===== src/rtl/ps2_receiver_if.sv =====
// PS/2 receiver bus: raw keyboard lines, FIFO pop/clear strobes and the
// receiver's FIFO head, occupancy and sticky error flags.
interface ps2_receiver_if #(
  parameter int unsigned FIFO_DEPTH = 8
) ();

  logic                          ps2_clk;
  logic                          ps2_data;
  logic                          rd;
  logic                          clr_err;
  logic [7:0]                    data;
  logic                          ready;
  logic [$clog2(FIFO_DEPTH):0]   count;
  logic                          parity_err;
  logic                          frame_err;
  logic                          overflow;

  // Host / keyboard side
  modport master (
    output ps2_clk, ps2_data, rd, clr_err,
    input  data, ready, count, parity_err, frame_err, overflow
  );

  // Receiver side
  modport slave (
    input  ps2_clk, ps2_data, rd, clr_err,
    output data, ready, count, parity_err, frame_err, overflow
  );

endinterface


===== src/rtl/ps2_receiver.sv =====
// PS/2 keyboard receiver: synchronises the raw bus, decodes 11-bit frames
// (start, 8 data LSB-first, odd parity, stop) and queues good bytes in a FIFO.
module ps2_receiver #(
  parameter int unsigned FIFO_DEPTH = 8,
  parameter int unsigned TIMEOUT    = 50000
) (
  input logic           clk_in,
  input logic           rst,
  ps2_receiver_if.slave bus
);

  localparam int unsigned PtrW  = $clog2(FIFO_DEPTH);
  localparam int unsigned CntW  = PtrW + 1;
  localparam int unsigned IdleW = $clog2(TIMEOUT);

  localparam logic [IdleW-1:0] IdleMax = IdleW'(TIMEOUT - 1);
  localparam logic [CntW-1:0]  CntFull = CntW'(FIFO_DEPTH);

  localparam logic [1:0] StIdle   = 2'd0;
  localparam logic [1:0] StData   = 2'd1;
  localparam logic [1:0] StParity = 2'd2;
  localparam logic [1:0] StStop   = 2'd3;

  // Synchronisers and edge history
  logic clk_meta_q, clk_sync_q, clk_prev_q;
  logic data_meta_q, data_sync_q;
  logic fall;

  // Frame decoder
  logic [1:0]       state_q, state_d;
  logic [2:0]       bit_cnt_q, bit_cnt_d;
  logic [7:0]       shift_q, shift_d;
  logic             par_q, par_d;
  logic [IdleW-1:0] idle_q, idle_d;
  logic             parity_ok;
  logic             push, set_perr, set_ferr;

  // FIFO
  logic [7:0]      mem_q [FIFO_DEPTH];
  logic [PtrW-1:0] wr_ptr_q, rd_ptr_q;
  logic [CntW-1:0] count_q, count_d;
  logic            empty, full, pop, wr_en, set_ovf;

  // Sticky flags
  logic perr_q, ferr_q, ovf_q;

  // Two-flop synchronisers plus one history flop on the clock line; idle bus is high
  always_ff @(posedge clk_in or posedge rst) begin
    if (rst) begin
      clk_meta_q  <= 1'b1;
      clk_sync_q  <= 1'b1;
      clk_prev_q  <= 1'b1;
      data_meta_q <= 1'b1;
      data_sync_q <= 1'b1;
    end else begin
      clk_meta_q  <= bus.ps2_clk;
      clk_sync_q  <= clk_meta_q;
      clk_prev_q  <= clk_sync_q;
      data_meta_q <= bus.ps2_data;
      data_sync_q <= data_meta_q;
    end
  end

  assign fall      = clk_prev_q & ~clk_sync_q;
  // Odd parity over data plus parity bit
  assign parity_ok = ^{shift_q, par_q};

  // Frame decoder next state; data is sampled on the detected falling edge
  always_comb begin
    state_d   = state_q;
    bit_cnt_d = bit_cnt_q;
    shift_d   = shift_q;
    par_d     = par_q;
    idle_d    = idle_q;
    push      = 1'b0;
    set_perr  = 1'b0;
    set_ferr  = 1'b0;
    if (fall) begin
      idle_d = '0;
      case (state_q)
        StIdle: begin
          if (!data_sync_q) begin
            state_d   = StData;
            bit_cnt_d = 3'd0;
          end
        end
        StData: begin
          shift_d   = {data_sync_q, shift_q[7:1]};
          bit_cnt_d = bit_cnt_q + 3'd1;
          if (bit_cnt_q == 3'd7) begin
            state_d = StParity;
          end
        end
        StParity: begin
          par_d   = data_sync_q;
          state_d = StStop;
        end
        StStop: begin
          state_d  = StIdle;
          set_perr = ~parity_ok;
          set_ferr = ~data_sync_q;
          push     = parity_ok & data_sync_q;
        end
        default: state_d = StIdle;
      endcase
    end else begin
      // Saturate so a long-idle bus never wraps the counter
      if (idle_q != IdleMax) begin
        idle_d = idle_q + 1'b1;
      end
      // Stalled partial frame: drop it silently
      if (state_q != StIdle && idle_q == IdleMax) begin
        state_d   = StIdle;
        bit_cnt_d = 3'd0;
        shift_d   = 8'h00;
      end
    end
  end

  // Frame decoder state
  always_ff @(posedge clk_in or posedge rst) begin
    if (rst) begin
      state_q   <= StIdle;
      bit_cnt_q <= 3'd0;
      shift_q   <= 8'h00;
      par_q     <= 1'b0;
      idle_q    <= '0;
    end else begin
      state_q   <= state_d;
      bit_cnt_q <= bit_cnt_d;
      shift_q   <= shift_d;
      par_q     <= par_d;
      idle_q    <= idle_d;
    end
  end

  assign empty   = (count_q == '0);
  assign full    = (count_q == CntFull);
  assign pop     = bus.rd & ~empty;
  // A same-cycle pop frees the slot the push lands in, even when full
  assign wr_en   = push & (~full | pop);
  assign set_ovf = push & full & ~pop;

  // FIFO occupancy next value
  always_comb begin
    count_d = count_q;
    if (wr_en && !pop) begin
      count_d = count_q + 1'b1;
    end else if (!wr_en && pop) begin
      count_d = count_q - 1'b1;
    end
  end

  // FIFO storage; contents need no reset since data is masked while empty
  always_ff @(posedge clk_in) begin
    if (wr_en) begin
      mem_q[wr_ptr_q] <= shift_q;
    end
  end

  // FIFO pointers and occupancy; pointers wrap naturally at a power-of-two depth
  always_ff @(posedge clk_in or posedge rst) begin
    if (rst) begin
      wr_ptr_q <= '0;
      rd_ptr_q <= '0;
      count_q  <= '0;
    end else begin
      if (wr_en) begin
        wr_ptr_q <= wr_ptr_q + 1'b1;
      end
      if (pop) begin
        rd_ptr_q <= rd_ptr_q + 1'b1;
      end
      count_q <= count_d;
    end
  end

  // Sticky error flags: clear, but a same-cycle new error wins
  always_ff @(posedge clk_in or posedge rst) begin
    if (rst) begin
      perr_q <= 1'b0;
      ferr_q <= 1'b0;
      ovf_q  <= 1'b0;
    end else begin
      perr_q <= (perr_q & ~bus.clr_err) | set_perr;
      ferr_q <= (ferr_q & ~bus.clr_err) | set_ferr;
      ovf_q  <= (ovf_q & ~bus.clr_err) | set_ovf;
    end
  end

  assign bus.data       = empty ? 8'h00 : mem_q[rd_ptr_q];
  assign bus.ready      = ~empty;
  assign bus.count      = count_q;
  assign bus.parity_err = perr_q;
  assign bus.frame_err  = ferr_q;
  assign bus.overflow   = ovf_q;

endmodule


===== src/flat_wrapper.sv =====
// flat-port wrapper written by rule: the top's interface ports become plain ports
module ps2_receiver_flat 
#(
  parameter int unsigned FIFO_DEPTH = 8,
  parameter int unsigned TIMEOUT    = 50000
)
  (clk_in, rst, bus_ps2_clk, bus_ps2_data, bus_rd, bus_clr_err, bus_data, bus_ready, bus_count, bus_parity_err, bus_frame_err, bus_overflow);
  ps2_receiver_if #(.FIFO_DEPTH(FIFO_DEPTH)) bus_i ();
  input logic clk_in;
  input logic rst;
  input wire logic [$bits(bus_i.ps2_clk)-1:0] bus_ps2_clk;
  input wire logic [$bits(bus_i.ps2_data)-1:0] bus_ps2_data;
  input wire logic [$bits(bus_i.rd)-1:0] bus_rd;
  input wire logic [$bits(bus_i.clr_err)-1:0] bus_clr_err;
  output wire logic [$bits(bus_i.data)-1:0] bus_data;
  output wire logic [$bits(bus_i.ready)-1:0] bus_ready;
  output wire logic [$bits(bus_i.count)-1:0] bus_count;
  output wire logic [$bits(bus_i.parity_err)-1:0] bus_parity_err;
  output wire logic [$bits(bus_i.frame_err)-1:0] bus_frame_err;
  output wire logic [$bits(bus_i.overflow)-1:0] bus_overflow;
  assign bus_i.ps2_clk = bus_ps2_clk;
  assign bus_i.ps2_data = bus_ps2_data;
  assign bus_i.rd = bus_rd;
  assign bus_i.clr_err = bus_clr_err;
  assign bus_data = bus_i.data;
  assign bus_ready = bus_i.ready;
  assign bus_count = bus_i.count;
  assign bus_parity_err = bus_i.parity_err;
  assign bus_frame_err = bus_i.frame_err;
  assign bus_overflow = bus_i.overflow;
  ps2_receiver #(.FIFO_DEPTH(FIFO_DEPTH), .TIMEOUT(TIMEOUT)) u_core (.clk_in(clk_in), .rst(rst), .bus(bus_i));
endmodule

===== config.mk =====
export PLATFORM = asap7
export DESIGN_NAME = ps2_receiver_flat
export DESIGN_NICKNAME = d
export VERILOG_FILES = /design/src/rtl/ps2_receiver_if.sv /design/src/rtl/ps2_receiver.sv /design/src/flat_wrapper.sv
export SDC_FILE = /design/constraint.sdc
export NUM_CORES = 1
export LEC_CHECK = 0
export BUFFER_PORTS_ARGS = -buffer_cell BUFx2_ASAP7_75t_R
export CORE_ASPECT_RATIO = 1.5
export CORE_MARGIN = 2
export CORE_UTILIZATION = 51
export CORNER = TC
export CTS_BUF_LIST = BUFx4_ASAP7_75t_R
export CTS_CLUSTER_DIAMETER = 50
export DETAILED_ROUTE_END_ITERATION = 16
export GPL_ROUTABILITY_DRIVEN = 0
export PLACE_DENSITY = 0.7
export SLEW_MARGIN = 25
export SYNTH_ARGS = -nofsm -noshare
export SYNTH_HDL_FRONTEND = slang
export SYNTH_SLANG_ARGS = --single-unit

===== constraint.sdc =====
# times in ps, capacitances in fF
create_clock -name clk_in -period 330 [get_ports clk_in]
set_input_delay 66 -clock clk_in [delete_from_list [all_inputs] [get_ports clk_in]]
set_output_delay 66 -clock clk_in [all_outputs]
set_load 5 [all_outputs]

## Word level (Yosys, flattened, before mapping)

Memories as Yosys holds them, arrays and structs flattened.
Cells that the tools add are included.

- ROM bits: 0
- Output and inout port bits: 16
- Register bits: 48
- RAM bits: 64
- Memories kept: 1
- Latch bits: 0

- Multipliers: 0
- Bitwise logic cells: 20
- Multiplexer cells: 25
- $add $sub $neg: 6
- Div/mod/pow operators: 0
- Shift operators: 0
- Magnitude comparators: 0
- Eq/ne operators: 11
- Reductions and logical operators: 16

Memories:

| memory | depth | width | rd ports | clocked after memory_dff | write ports | line | RTL |
|---|---|---|---|---|---|---|---|
| u_core.mem_q | 8 | 8 | 1 | 0 | 1 | ps2_receiver.sv:39 | `logic [7:0] mem_q [FIFO_DEPTH];` |

Operators with widths:

| kind | count |
|---|---|
| two-way mux 16 bit | 2 |
| two-way mux 8 bit | 4 |
| adder 16 x 1 -> 16 bit, second input constant | 1 |
| == test 16 bit, second input constant | 1 |
| != test 16 bit, second input constant | 1 |
| adder 3 x 1 -> 3 bit, second input constant | 3 |
| AND 1 bit | 9 |
| two-way mux 3 bit | 3 |
| != test 3 bit, second input constant | 3 |
| parity 9 bit | 1 |
| two-way mux 1 bit | 8 |
| two-way mux 2 bit | 4 |
| two-way mux 4 bit | 2 |
| one-hot mux 2 bit (4 select lines) | 1 |
| nonzero test 2 bit | 4 |
| NOT 1 bit | 7 |
| one-hot mux 3 bit (2 select lines) | 1 |
| AND reduction 3 bit | 2 |
| adder 4 x 1 -> 4 bit, second input constant | 1 |
| == test 2 bit, second input constant | 2 |
| == test 4 bit, second input constant | 1 |
| logical NOT 4 bit | 1 |
| bitwise OR 1 bit | 4 |
| AND reduction 2 bit | 2 |
| other kinds (7) | 10 |

## Logic depth before layout (Yosys ltp)

Gate-level depths: netlist of run 1.

- Word-level depth: 9
- Depth in mapped cells: 11

## Worst setup path before layout of run 1

OpenSTA, ideal clock, no wires.

- Path type: reg2reg
- Start: register u_core.par_q
- End: register u_core.count_q[2], in the netlist u_core.bus.count[2]
- Required time: 311.1 ps
- Slack: -46.2 ps
- Stages on the path, launching flop included: 11
- Arrival: 357.3 ps
- Path buffers: 1
- Cell sequence: DFFASRHQNx1 > XNOR2x2 > XNOR2x2 > XNOR2x2 > XNOR2x2 > AND3x1 > BUFx2 > FAx1 > AND2x2 > AO32x1 > XNOR2x2

- Cells in the longest elaborated chain, start to end: 8
- Elaborated cells on any way between the ends: 10

Ends and longest elaborated chain:

| element | line | RTL |
|---|---|---|
| start: declaration | ps2_receiver.sv:33 | `logic par_q, par_d;` |
| start signal: assignment | ps2_receiver.sv:132 | `par_q <= par_d;` |
| parity 9 bit * | ps2_receiver.sv:66 | `assign parity_ok = ^{shift_q, par_q};` |
| AND 1 bit * | ps2_receiver.sv:102 | `push = parity_ok & data_sync_q;` |
| two-way mux 1 bit * | ps2_receiver.sv:80 | `case (state_q)` |
| two-way mux 1 bit * | ps2_receiver.sv:78 | `if (fall) begin` |
| AND 1 bit * | ps2_receiver.sv:141 | `assign wr_en = push & (~full \| pop);` |
| logical NOT 1 bit | ps2_receiver.sv:149 | `end else if (!wr_en && pop) begin` |
| logical AND 1 bit | ps2_receiver.sv:149 |  |
| nonzero test 2 bit (no line) | -- |  |
| end signal: assignment | ps2_receiver.sv:174 | `count_q <= count_d;` |
| end: declaration | ps2_receiver.sv:41 | `logic [CntW-1:0] count_q, count_d;` |

Mark *: on every way between the ends. The rest lies on a longest branch, timed or not.
A chain may end at the register's enable or synchronous reset.

## Worst setup path in the final report of run 1

- Start: register u_core.rd_ptr_q[0]
- End: output bus_data[0]

- Cells in the longest elaborated chain, start to end: 2

Ends and longest elaborated chain:

| element | line | RTL |
|---|---|---|
| start: declaration | ps2_receiver.sv:40 | `logic [PtrW-1:0] wr_ptr_q, rd_ptr_q;` |
| start signal: assignment | ps2_receiver.sv:172 | `rd_ptr_q <= rd_ptr_q + 1'b1;` |
| memory read (8 x 8 bit) | -- |  |
| two-way mux 8 bit | ps2_receiver.sv:191 | `assign bus.data = empty ? 8'h00 : mem_q[rd_ptr_q];` |
| end: declaration | flat_wrapper.sv:15 | `output wire logic [$bits(bus_i.data)-1:0] bus_data;` |

No other way between the ends.

==> impl_results.md, run 1 <==
- Async SR Flop Fraction: 0.429
- Clock Sink Count: 112
- Row count: 56
- Routed WL per cell: 1.85 um
- Mean area per synthesized cell: 0.139 um^2
- Io pins: 22
- Critical Path Sink Type: primary output
- FF-to-FF End: u_core.bus.count[2]
- # DRC: 0
- Hold Path Depth: 2
- Final TNS setup: -1464 ps
- First-pass DRT Iterations: 3
- Power Density: 16300 mW/mm^2
- Yosys reg bits: 112
- Most common cell after layout, fill and taps aside: DFFHQNx1
- Layout fillers: 786
- Hold Crit Start: bus_ps2_clk
- RSZ-0062 raised after global routing: yes
- Worst EP required: 264 ps
- Highest Clock Rate: 2640 MHz
- Starting Density: 0.523
- TritonCTS clock tree: built
- Final hold slack: 9.24 ps
- Syn Inst Count: 575
- DR iter-0 viols: 169
- Chip height: 19.4 um
- Cell area after synthesis: 80.2 um^2
- Port Buf Inserts: 21
- R2R setup slack: -45 ps
- Final worst-path setup slack: -49.1 ps
- Bufs on Longest Clock Path: 2
- Commonest non-fill, non-tap cells in the layout: DFFHQNx1 (64), NAND2x1 (59), INVx1 (57)
- Vias after detailed routing: 5367
- Placed Area: 90.2 um^2
- Pre-CTS setup slack: -32.9 ps
- YS warnings: 1
- Worst r2r path cells: 10
- Count of cell types in the netlist: 28
- Outcome: complete, but fails checks
- Worst Hold End: u_core.clk_meta_q
- Final min period: 379 ps
- Die Wd: 14.2 um
- Vias in the first global route: 4971
- Critical path depth in cells: 7
- Final slew viol count: 0
- Max incr delay on CP: 63 ps
- CP Max Fanout: 9
- First-pass GRT wire length: 2400 um
- Critical path class: reg -> out
- Die ar.: 276 um^2
- Crit-path cells: BUFx6f > BUFx6f > NAND2x1 > OA211x2 > OR3x1 > AND3x1 > BUFx2
- HP Class: in -> reg
- # diodes: 0
- Worst r2r src: u_core.shift_q[6]
- Layout net count: 694
- Clock Latency Late Sink: 70 ps
- Clk pin slew, worst setup/hold paths: 35 ps
- Root Buffer: BUFx4
- CP bufs+invs: 3
- Clock buffer count from CTS: 9
- Part of the Yosys area used for sequential elements: 0.460
- Slew of the pin with the lowest slew margin: 129 ps
- Final setup vio count: 77
- Worst VDD drop: 10.8 mV
- Tot GR Track Use: 0.0663
- Top Family by Delay on Critical Path: buffers and inverters
- Violated checks: negative setup slack
- Share of layout cells above drive strength 1: 0.370
- Fin cells: 804
- Leak: 87.7 nW
- Core box area: 153 um^2
- Slew headroom: 0.595
- Most common cell on crit path: BUFx6f
- Hpwl dp: 1110 um
- Final core utilization: 0.625
- Number of max-cap violations: 0
- Final hold violations: 0
- Final Power: 1.56 mW
- CP max stage cell: DFFASRHQNx1
- Top_reg_cell synth: DFFHQNx1
- Post-Layout Inst Area: 95.9 um^2
- Dpl cells: 777
- Avg Vias per Cell: 6.68
- Largest net degree at the start of global routing: 29
- Total wire length: 1490 um
- Final critical-path share of the clock period: 1.15
- GRT overflow: 0
- Area delta synth->final: 19.6%
- Worst EP arrival: 313 ps
- Clk_skew: 7.14 ps
- Startpoint Class: flip-flop
- Htree depth: 3
- Post-route ant nets: 0
[layout make-up]
type / instances / area [um^2] / share of cell area
Clock buffer: 11 / 1.12 / 0.0117
Clock inverter: 5 / 0.714 / 0.00745
Inverter: 59 / 2.61 / 0.0272
Timing Repair Buffer: 90 / 9.49 / 0.0990
Tap cell: 112 / 3.27 / 0.0340
Tie cell: 48 / 2.10 / 0.0219
Sequential cell: 112 / 36.9 / 0.384
Multi-Input combinational cell: 367 / 39.8 / 0.415
[per-layer routing]
| layer | track usage | up-vias | wire, um |
|---|---|---|---|
| M1 | - | 2102 | - |
| M2 | 0.145 | 3016 | 556 |
| M3 | 0.147 | 234 | 802 |
| M4 | 0.0143 | 15 | 111 |
| M5 | 0.0128 | 0 | 18 |
| M6 | 0 | 0 | 0 |
| M7 | 0 | - | 0 |
[power by group]
group / internal, mW / total, mW / leakage (nW) / switching, mW
Sequential: 0.403 / 0.427 / 21.3 / 0.0247
Clock: 0.0696 / 0.207 / 1.92 / 0.137
Combinational: 0.481 / 0.927 / 64.4 / 0.447
Total: 0.953 / 1.56 / 87.7 / 0.608
[kinds of logic (layout without fill, tap and decap cells)]
kind of cell,Yosys count,after routing,synth area share
adders and majority gates,1,1,0.00254
AOI/OAI and AO/OA,138,138,0.199
other,1,48,0.000545
buffers and inverters,95,165,0.0649
DFF,112,112,0.460
xor gates and xnor gates,21,21,0.0420
and+or+nand+nor,207,207,0.231
[worst max-delay path by stage]
stage | startpoint | end | slack, ps
after floorplan | u_core.idle_q[0] | u_core.idle_q[15] | -43
after global placement | u_core.shift_q[5] | u_core.bus.count[2] | -27
after detailed placement | u_core.shift_q[6] | u_core.bus.count[2] | -33
after CTS | u_core.rd_ptr_q[0] | bus_data[5] | -48
after global routing | u_core.rd_ptr_q[0] | bus_data[3] | -59
final | u_core.rd_ptr_q[0] | bus_data[0] | -49
[what timing repair did]
action / in CTS / in global routing
gates cloned: 3 / 0
hold buffers: 2 / 0
endpoints found under the setup margin: 76 / 78
setup buffers: 3 / 4
pin swaps: 6 / 13
resized for setup: 40 / 13
hold endpoints to repair: 2 / 0
[state kept, by name (all words and copies together), names as in the netlist]
register,count
u_core.par_q,1
u_core.data_sync_q,1
u_core.bus.overflow,1
u_core.data_meta_q,1
u_core.idle_q,16
u_core.clk_prev_q,1
u_core.bit_cnt_q,3
u_core.bus.count,4
u_core.state_q,2
u_core.clk_sync_q,1
u_core.shift_q,8
u_core.clk_meta_q,1
u_core.bus.frame_err,1
u_core.rd_ptr_q,3
u_core.bus.parity_err,1
u_core.mem_q,64
u_core.wr_ptr_q,3
[cell usage after synthesis, types with 6 or more instances]
master / number / area share
XNOR2x2: 15 / 0.030
OAI22x1: 10 / 0.018
BUFx2: 36 / 0.033
NOR2x1: 11 / 0.012
DFFHQNx1: 64 / 0.23
AOI21x1: 51 / 0.074
XOR2x2: 6 / 0.012
OAI21x1: 8 / 0.012
OA211x2: 34 / 0.049
INVx1: 59 / 0.032
OA21x2: 21 / 0.027
DFFASRHQNx1: 48 / 0.23
NAND2x1: 60 / 0.065
OR4x1: 9 / 0.011
AND5x1: 6 / 0.0087
AND2x2: 57 / 0.062
OR3x1: 29 / 0.032
AND3x1: 29 / 0.032
AO21x1: 7 / 0.0076
[worst reg2reg max path, stage delays in order, from the launching register on]
cell         delay [ps]
DFFASRHQNx1          69
XNOR2x2              35
XNOR2x2              35
XNOR2x2              31
XNOR2x2              40
AND3x4               29
FAx1                 26
BUFx3                26
NOR2x1               10
AO32x1               31
XNOR2x2              29
No activity file was read; power rests on OpenSTA's default activity.
==> inputs of run 2 (changes only) <==
--- a/config.mk
+++ b/config.mk
@@ -6,7 +6,6 @@
 export NUM_CORES = 1
 export LEC_CHECK = 0
 export BUFFER_PORTS_ARGS = -buffer_cell BUFx2_ASAP7_75t_R
-export CORE_ASPECT_RATIO = 1.5
 export CORE_MARGIN = 2
 export CORE_UTILIZATION = 51
 export CORNER = TC
==> run 2 against run 1 <==
The run still ends with negative setup slack unresolved; global-route usage increased by 0.25 points; flip-flop and latch count unchanged; design area decreased by 2.4%; total power decreased by 8.9%; clock power decreased by 5%; clock skew decreased by 1.3 ps; die area decreased by 0.75%; non-clock buffer count decreased by 4; worst hold slack improved by 1.2 ps; critical path type unchanged; largest cell class unchanged.
==> impl_results.md, run 2 (same netlist as run 1, synthesis figures left out) <==
- Vias in the first global route: 5054 (+1.7%)
- Highest Clock Rate: 2670 MHz (+1.1%)
- Commonest non-fill, non-tap cells in the layout: DFFHQNx1 (64), INVx1 (58), NAND2x1 (57), AND2x2 (57), BUFx3 (53)
- Top Family by Delay on Critical Path: buffers and inverters
- TritonCTS clock tree: built
- Avg Vias per Cell: 7.03 (+5.2%)
- Critical path class: reg -> out
- Final TNS setup: -642 ps (+822 ps)
- Final worst-path setup slack: -44.8 ps (+4.30 ps)
- Final slew viol count: 0 (unchanged)
- M3 wire length: 774 um (-3.5%)
- Biggest regs: u_core.mem_q (64), u_core.idle_q (16), u_core.shift_q (8)
- Startpoint Class: flip-flop
- RSZ-0062 raised after global routing: yes
- Clk_skew: 5.88 ps (-1.25 ps)
- Final hold violations: 0 (unchanged)
- CP bufs+invs: 3 (unchanged)
- Share of layout cells above drive strength 1: 0.365 (-0.00512)
- Row count: 45 (-20%)
- First-pass DRT Iterations: 3 (unchanged)
- GR M4 Demand/Resource: 0.0154 (+0.00114)
- Dpl cells: 749 (-3.6%)
- Outcome: complete, but fails checks
- Leak: 85.1 nW (-3.0%)
- Critical Path Sink Type: primary output
- Most common cell after layout, fill and taps aside: DFFHQNx1
- Max incr delay on CP: 64 ps (about the same)
- Layout fillers: 762 (-3.1%)
- Final hold slack: 10.5 ps (+1.25 ps)
- Bufs on Longest Clock Path: 2 (unchanged)
- Pint: 0.846 mW (-11%)
- CP Max Fanout: 10 (+1)
- Port Buf Inserts: 21 (unchanged)
- Chip height: 16.5 um (-15%)
- Area delta synth->final: 16.7%
- Die Wd: 16.5 um (+16%)
- DR iter-0 viols: 77 (-54%)
- First-pass GRT wire length: 2510 um (+4.6%)
- Fin cells: 778 (-3.2%)
- GRT overflow: 0 (unchanged)
- Die ar.: 274 um^2 (-0.75%)
- Post-route ant nets: 0 (unchanged)
- Final setup vio count: 60 (-22%)
- Worst VDD drop: 6.37 mV (-41%)
- Clock buffer count from CTS: 9 (unchanged)
- M2 usage: 0.162 (+0.0175)
- Largest net degree at the start of global routing: 38 (+31%)
- Violated checks: negative setup slack
- Final critical-path share of the clock period: 1.14 (-0.0130)
- Tot GR Track Use: 0.0688 (+0.00247)
- # DRC: 0 (unchanged)
- Slew headroom: 0.476 (-0.119)
- Clock Latency Late Sink: 69 ps (about the same)
- Crit-path cells: BUFx6f > BUFx12f > NAND2x1 > OA211x2 > OR3x1 > AND3x1 > BUFx3
- HP Class: in -> reg
- Top Usage Layer GRT: M2
- M3 usage: 0.139 (-0.00811)
- Starting Density: 0.529 (+0.00668)
- Max reg flops: 64 (unchanged)
- Total wire length: 1540 um (+3.6%)
- Sequential Power Share: 0.300 (+0.026)
- # diodes: 0 (unchanged)
- Layout net count: 690 (-0.58%)
- Post-route M2 wirelength: 616 um (+11%)
- M4 WL: 131 um (+18%)
- Worst EP required: 264 ps (about the same)
- CP max stage cell: DFFASRHQNx1
- Htree depth: 3 (unchanged)
- Power Density: 15200 mW/mm^2 (-6.6%)
- Largest reg by FF count: u_core.mem_q
- Clock Sink Count: 112 (unchanged)
- Clock share of power: 0.138 (+0.006)
- Hpwl dp: 1060 um (-4.6%)
- Root Buffer: BUFx4
- Clk pin slew, worst setup/hold paths: 33 ps (-2 ps)
- Final min period: 375 ps (-4.30 ps)
- Io pins: 22 (unchanged)
- Number of max-cap violations: 0 (unchanged)
- Routed WL per cell: 1.98 um (+7.0%)
- Core box area: 152 um^2 (-1.3%)
- Vias after detailed routing: 5466 (+1.8%)
- Slew of the pin with the lowest slew margin: 168 ps (+38.0 ps)
- Worst EP arrival: 309 ps (-4 ps)
- NetSw: 0.576 mW (-5.3%)
- Combinational share of power: 0.562 (-0.032)
- Switching Fraction: 0.405 (+0.0155)
run 2: worst paths after layout:
kind | startpoint | endpoint | slack, ps | cells after the start
setup / recovery | u_core.rd_ptr_q[0] | bus_data[3] | -45 | 7
hold / removal | bus_ps2_clk | u_core.clk_meta_q | 10 | 2
max in group asynchronous | rst | u_core.shift_q[1] | 199 | 3
setup reg to reg | u_core.par_q | u_core.bus.count[2] | -41 | 10
hold reg to reg | u_core.data_meta_q | u_core.data_sync_q | 46 | 1
min in group asynchronous | rst | u_core.bus.count[1] | 31 | 2
run 2: cell type report:
cell class	instances	area, um^2	area share
flip-flops and latches	112	36.9	0.394
clock buffers	10	1.02	0.0109
multi-input cells	367	39.2	0.419
tie cells	48	2.10	0.0224
repair buffers	86	8.68	0.0927
clock inverters	6	0.452	0.00483
inverters	59	2.61	0.0279
well taps	90	2.62	0.0280
run 2: metrics by stage:
stage	area (um^2)	utilization	power, mW	setup WS (ps)
after floorplan	82.4	-	0.971	-43.0
after global placement	88.9	0.586	1.11	-26.3
after detailed placement	88.9	0.586	1.12	-33.8
after CTS	93.3	0.616	1.42	-43.9
after global routing	93.6	0.617	1.47	-56.8
final	93.6	0.617	1.42	-44.8
run 2: power by group through the flow:
| stage | clock network (mW) | registers, mW | logic [mW] |
|---|---|---|---|
| global route | 0.209 | 0.429 | 0.831 |
| floorplan | 0 | 0.449 | 0.521 |
| global placement | 0 | 0.441 | 0.669 |
| detailed placement | 0 | 0.443 | 0.674 |
| CTS | 0.197 | 0.427 | 0.799 |
| finish | 0.196 | 0.427 | 0.799 |
run 2: what timing repair did:
item / 4_1_cts / 5_1_grt
setup buffers: 5 / 1
pin swaps: 5 / 8
cloned: 5 / 0
setup endpoints to repair: 77 / 80
gates resized for setup: 37 / 4
hold buffers: 2 / 0
hold endpoints to repair: 2 / 0
run 2: layer usage:
| metal | vias up | share of wire |
|---|---|---|
| M4 | 21 | 0.085 |
| M3 | 284 | 0.50 |
| M6 | 0 | 0 |
| M1 | 2094 | - |
| M2 | 3067 | 0.40 |
| M7 | - | 0 |
| M5 | 0 | 0.013 |
==> inputs of run 3 (changes only) <==
--- a/config.mk
+++ b/config.mk
@@ -9,11 +9,12 @@
 export CORE_MARGIN = 2
 export CORE_UTILIZATION = 51
 export CORNER = TC
-export CTS_BUF_LIST = BUFx4_ASAP7_75t_R
+export CTS_BUF_LIST = BUFx8_ASAP7_75t_R
 export CTS_CLUSTER_DIAMETER = 50
 export DETAILED_ROUTE_END_ITERATION = 16
 export GPL_ROUTABILITY_DRIVEN = 0
 export PLACE_DENSITY = 0.7
+export RECOVER_POWER = 25
 export SLEW_MARGIN = 25
 export SYNTH_ARGS = -nofsm -noshare
 export SYNTH_HDL_FRONTEND = slang
==> run 3 against run 2 <==
The run ends with max-slew violations, negative setup slack unresolved; register-to-register slack better by 6 ps; global-route usage is 0.15 points higher; largest power group unchanged; setup slack better by 9.5 ps; first-iteration DRC count is 30% higher; sequential share of layout area is 0.98 points lower; non-clock buffer count is 5 higher; design area is 2.6% higher.
==> impl_results.md, run 3 (same netlist as run 1, synthesis figures left out) <==
- Worst EP required: 369 ps (+105 ps)
- # DRC: 0 (unchanged)
- Slew headroom: -0.0203 (-0.497)
- Share of layout cells above drive strength 1: 0.374 (+0.00891)
- Largest reg by FF count: u_core.mem_q
- Startpoint Class: flip-flop
- Commonest non-fill, non-tap cells in the layout: DFFHQNx1 (64), INVx1 (59), AND2x2 (54)
- Critical path class: reg -> reg
- Number of max-cap violations: 0 (unchanged)
- Sequential Area: 36.9 um^2 (unchanged)
- Core box area: 152 um^2 (unchanged)
- Routed WL per cell: 2.01 um (+1.3%)
- Area delta synth->final: 19.7%
- Final min period: 365 ps (-9.49 ps)
- Post-Layout Inst Area: 96.0 um^2 (+2.6%)
- Hpwl dp: 1060 um (unchanged)
- Final hold slack: 7.58 ps (-2.90 ps)
- Final TNS setup: -1599 ps (-958 ps)
- Vias in the first global route: 5073 (+0.38%)
- Pre-CTS setup slack: -33.8 ps (unchanged)
- Vias after detailed routing: 5475 (+0.16%)
- Post-route ant nets: 0 (unchanged)
- Worst EP arrival: 404 ps (+96 ps)
- Bufs on Longest Clock Path: 2 (unchanged)
- Most common cell after layout, fill and taps aside: DFFHQNx1
- TritonCTS clock tree: built
- RSZ-0062 raised after global routing: yes
- Critical Path Sink Type: flip-flop
- Final setup vio count: 78 (+30%)
- Tot GR Track Use: 0.0703 (+0.00146)
- Post-route M2 wirelength: 626 um (+1.6%)
- Io pins: 22 (unchanged)
- Violated checks: max-slew violations, negative setup slack
- First-pass GRT wire length: 2550 um (+1.7%)
- Placed Area: 88.9 um^2 (unchanged)
- Fin cells: 783 (+0.64%)
- Layout net count: 695 (+0.72%)
- Final worst-path setup slack: -35.3 ps (+9.49 ps)
- Hold buffer count at CTS: 0 (-2)
- Starting Density: 0.529 (unchanged)
- Highest Clock Rate: 2740 MHz (+2.6%)
- M3 wire length: 781 um (+0.90%)
- Layout fillers: 744 (-2.4%)
- CP max stage cell: DFFASRHQNx1
- DR iter-0 viols: 100 (+30%)
- # diodes: 0 (unchanged)
- Multi-input gate area: 39.7 um^2 (+1.2%)
- Dpl cells: 749 (unchanged)
- Avg Vias per Cell: 6.99 (-0.47%)
- Final hold violations: 0 (unchanged)
- Slew of the pin with the lowest slew margin: 326 ps (+159 ps)
- Power Density: 17000 mW/mm^2 (+12%)
- GRT overflow: 0 (unchanged)
- Outcome: complete, but fails checks
- Biggest regs: u_core.mem_q (64), u_core.idle_q (16), u_core.shift_q (8)
- Root Buffer: BUFx8
- Htree depth: 3 (unchanged)
- CP Max Fanout: 2 (-8)
- Most common cell on crit path: XNOR2x2
- Top sig layer: M5
- Total wire length: 1570 um (+1.9%)
- Clk_skew: 4.40 ps (-1.49 ps)
- CP bufs+invs: 1 (-2)
- Leak: 88.9 nW (+4.5%)
- Clock buffer count from CTS: 9 (unchanged)
- Chip height: 16.5 um (unchanged)
- Max reg flops: 64 (unchanged)
- M4 WL: 143 um (+9.2%)
- Top Family by Delay on Critical Path: XOR/XNOR gates
- HP Class: in -> reg
- Largest net degree at the start of global routing: 38 (unchanged)
- Die ar.: 274 um^2 (unchanged)
- First-pass DRT Iterations: 4 (+1)
- Port Buf Inserts: 21 (unchanged)
- Row count: 45 (unchanged)
- Final slew viol count: 38 (+38)
- Final critical-path share of the clock period: 1.11 (-0.0287)
- Die Wd: 16.5 um (unchanged)
- Worst VDD drop: 5.83 mV (-8.6%)
- Max incr delay on CP: 65 ps (about the same)
- Crit-path cells: XNOR2x2 > XNOR2x2 > XNOR2x2 > XNOR2x2 > AND3x2 > FAx1 > BUFx3 > NOR2x1 > AO32x1 > XNOR2x2
- Clock Latency Late Sink: 57 ps (-12 ps)
- Clock Sink Count: 112 (unchanged)
- Clk pin slew, worst setup/hold paths: 20 ps (-12 ps)
[run 3: worst reg2reg max path: cells and delay by family (launching register included)]
kind	cells	stage delay, ps
buffers and inverters	1	26
DFF	1	65
and+or+nand+nor	2	31
xor gates and xnor gates	5	169
adders and majority gates	1	26
AOI/OAI and AO/OA	1	31
[run 3: where the power goes]
| part | internal, mW | leakage, nW | total, mW | switching [mW] |
|---|---|---|---|---|
| clock | 0.111 | 2.87 | 0.248 | 0.137 |
| sequential | 0.405 | 21.3 | 0.429 | 0.0243 |
| combinational | 0.492 | 64.7 | 0.955 | 0.463 |
| total | 1.01 | 88.9 | 1.63 | 0.624 |
[run 3: worst paths after layout]
check                              startpoint             endpoint  slack (ps)  cells after the start
setup / recovery                 u_core.par_q  u_core.bus.count[2]         -35                     10
hold / removal                   bus_ps2_data   u_core.data_meta_q           8                      1
setup reg to reg                 u_core.par_q  u_core.bus.count[2]         -35                     10
hold reg to reg            u_core.data_meta_q   u_core.data_sync_q          47                      1
max in group asynchronous                 rst     u_core.idle_q[1]         106                      3
min in group asynchronous                 rst  u_core.bus.overflow          89                      2
[run 3: area by class of cell]
type | count | share of cell area
well taps | 90 | 0.0273
multi-input cells | 367 | 0.414
flip-flops and latches | 112 | 0.384
clock buffers | 10 | 0.0182
clock inverters | 6 | 0.00471
tie cells | 48 | 0.0219
repair buffers | 91 | 0.103
inverters | 59 | 0.0270
[run 3: per-stage QoR]
stage / total power [mW] / utilization
2_1_floorplan: 0.971 / -
3_3_place_gp: 1.11 / 0.586
3_5_place_dp: 1.12 / 0.586
4_1_cts: 1.65 / 0.631
5_1_grt: 1.68 / 0.633
6_report: 1.63 / 0.633
[run 3: layer usage]
metal	track usage	up-vias
M1	-	2104
M7	0	-
M5	0.0155	0
M2	0.168	3054
M4	0.0184	24
M3	0.139	293
M6	0	0
[run 3: what timing repair did]
item                       4_1_cts  5_1_grt
setup endpoints to repair       76       81
pin swaps                       32       21
gates cloned                     7        0
gates resized for setup         57        6
setup buffers                   10        2
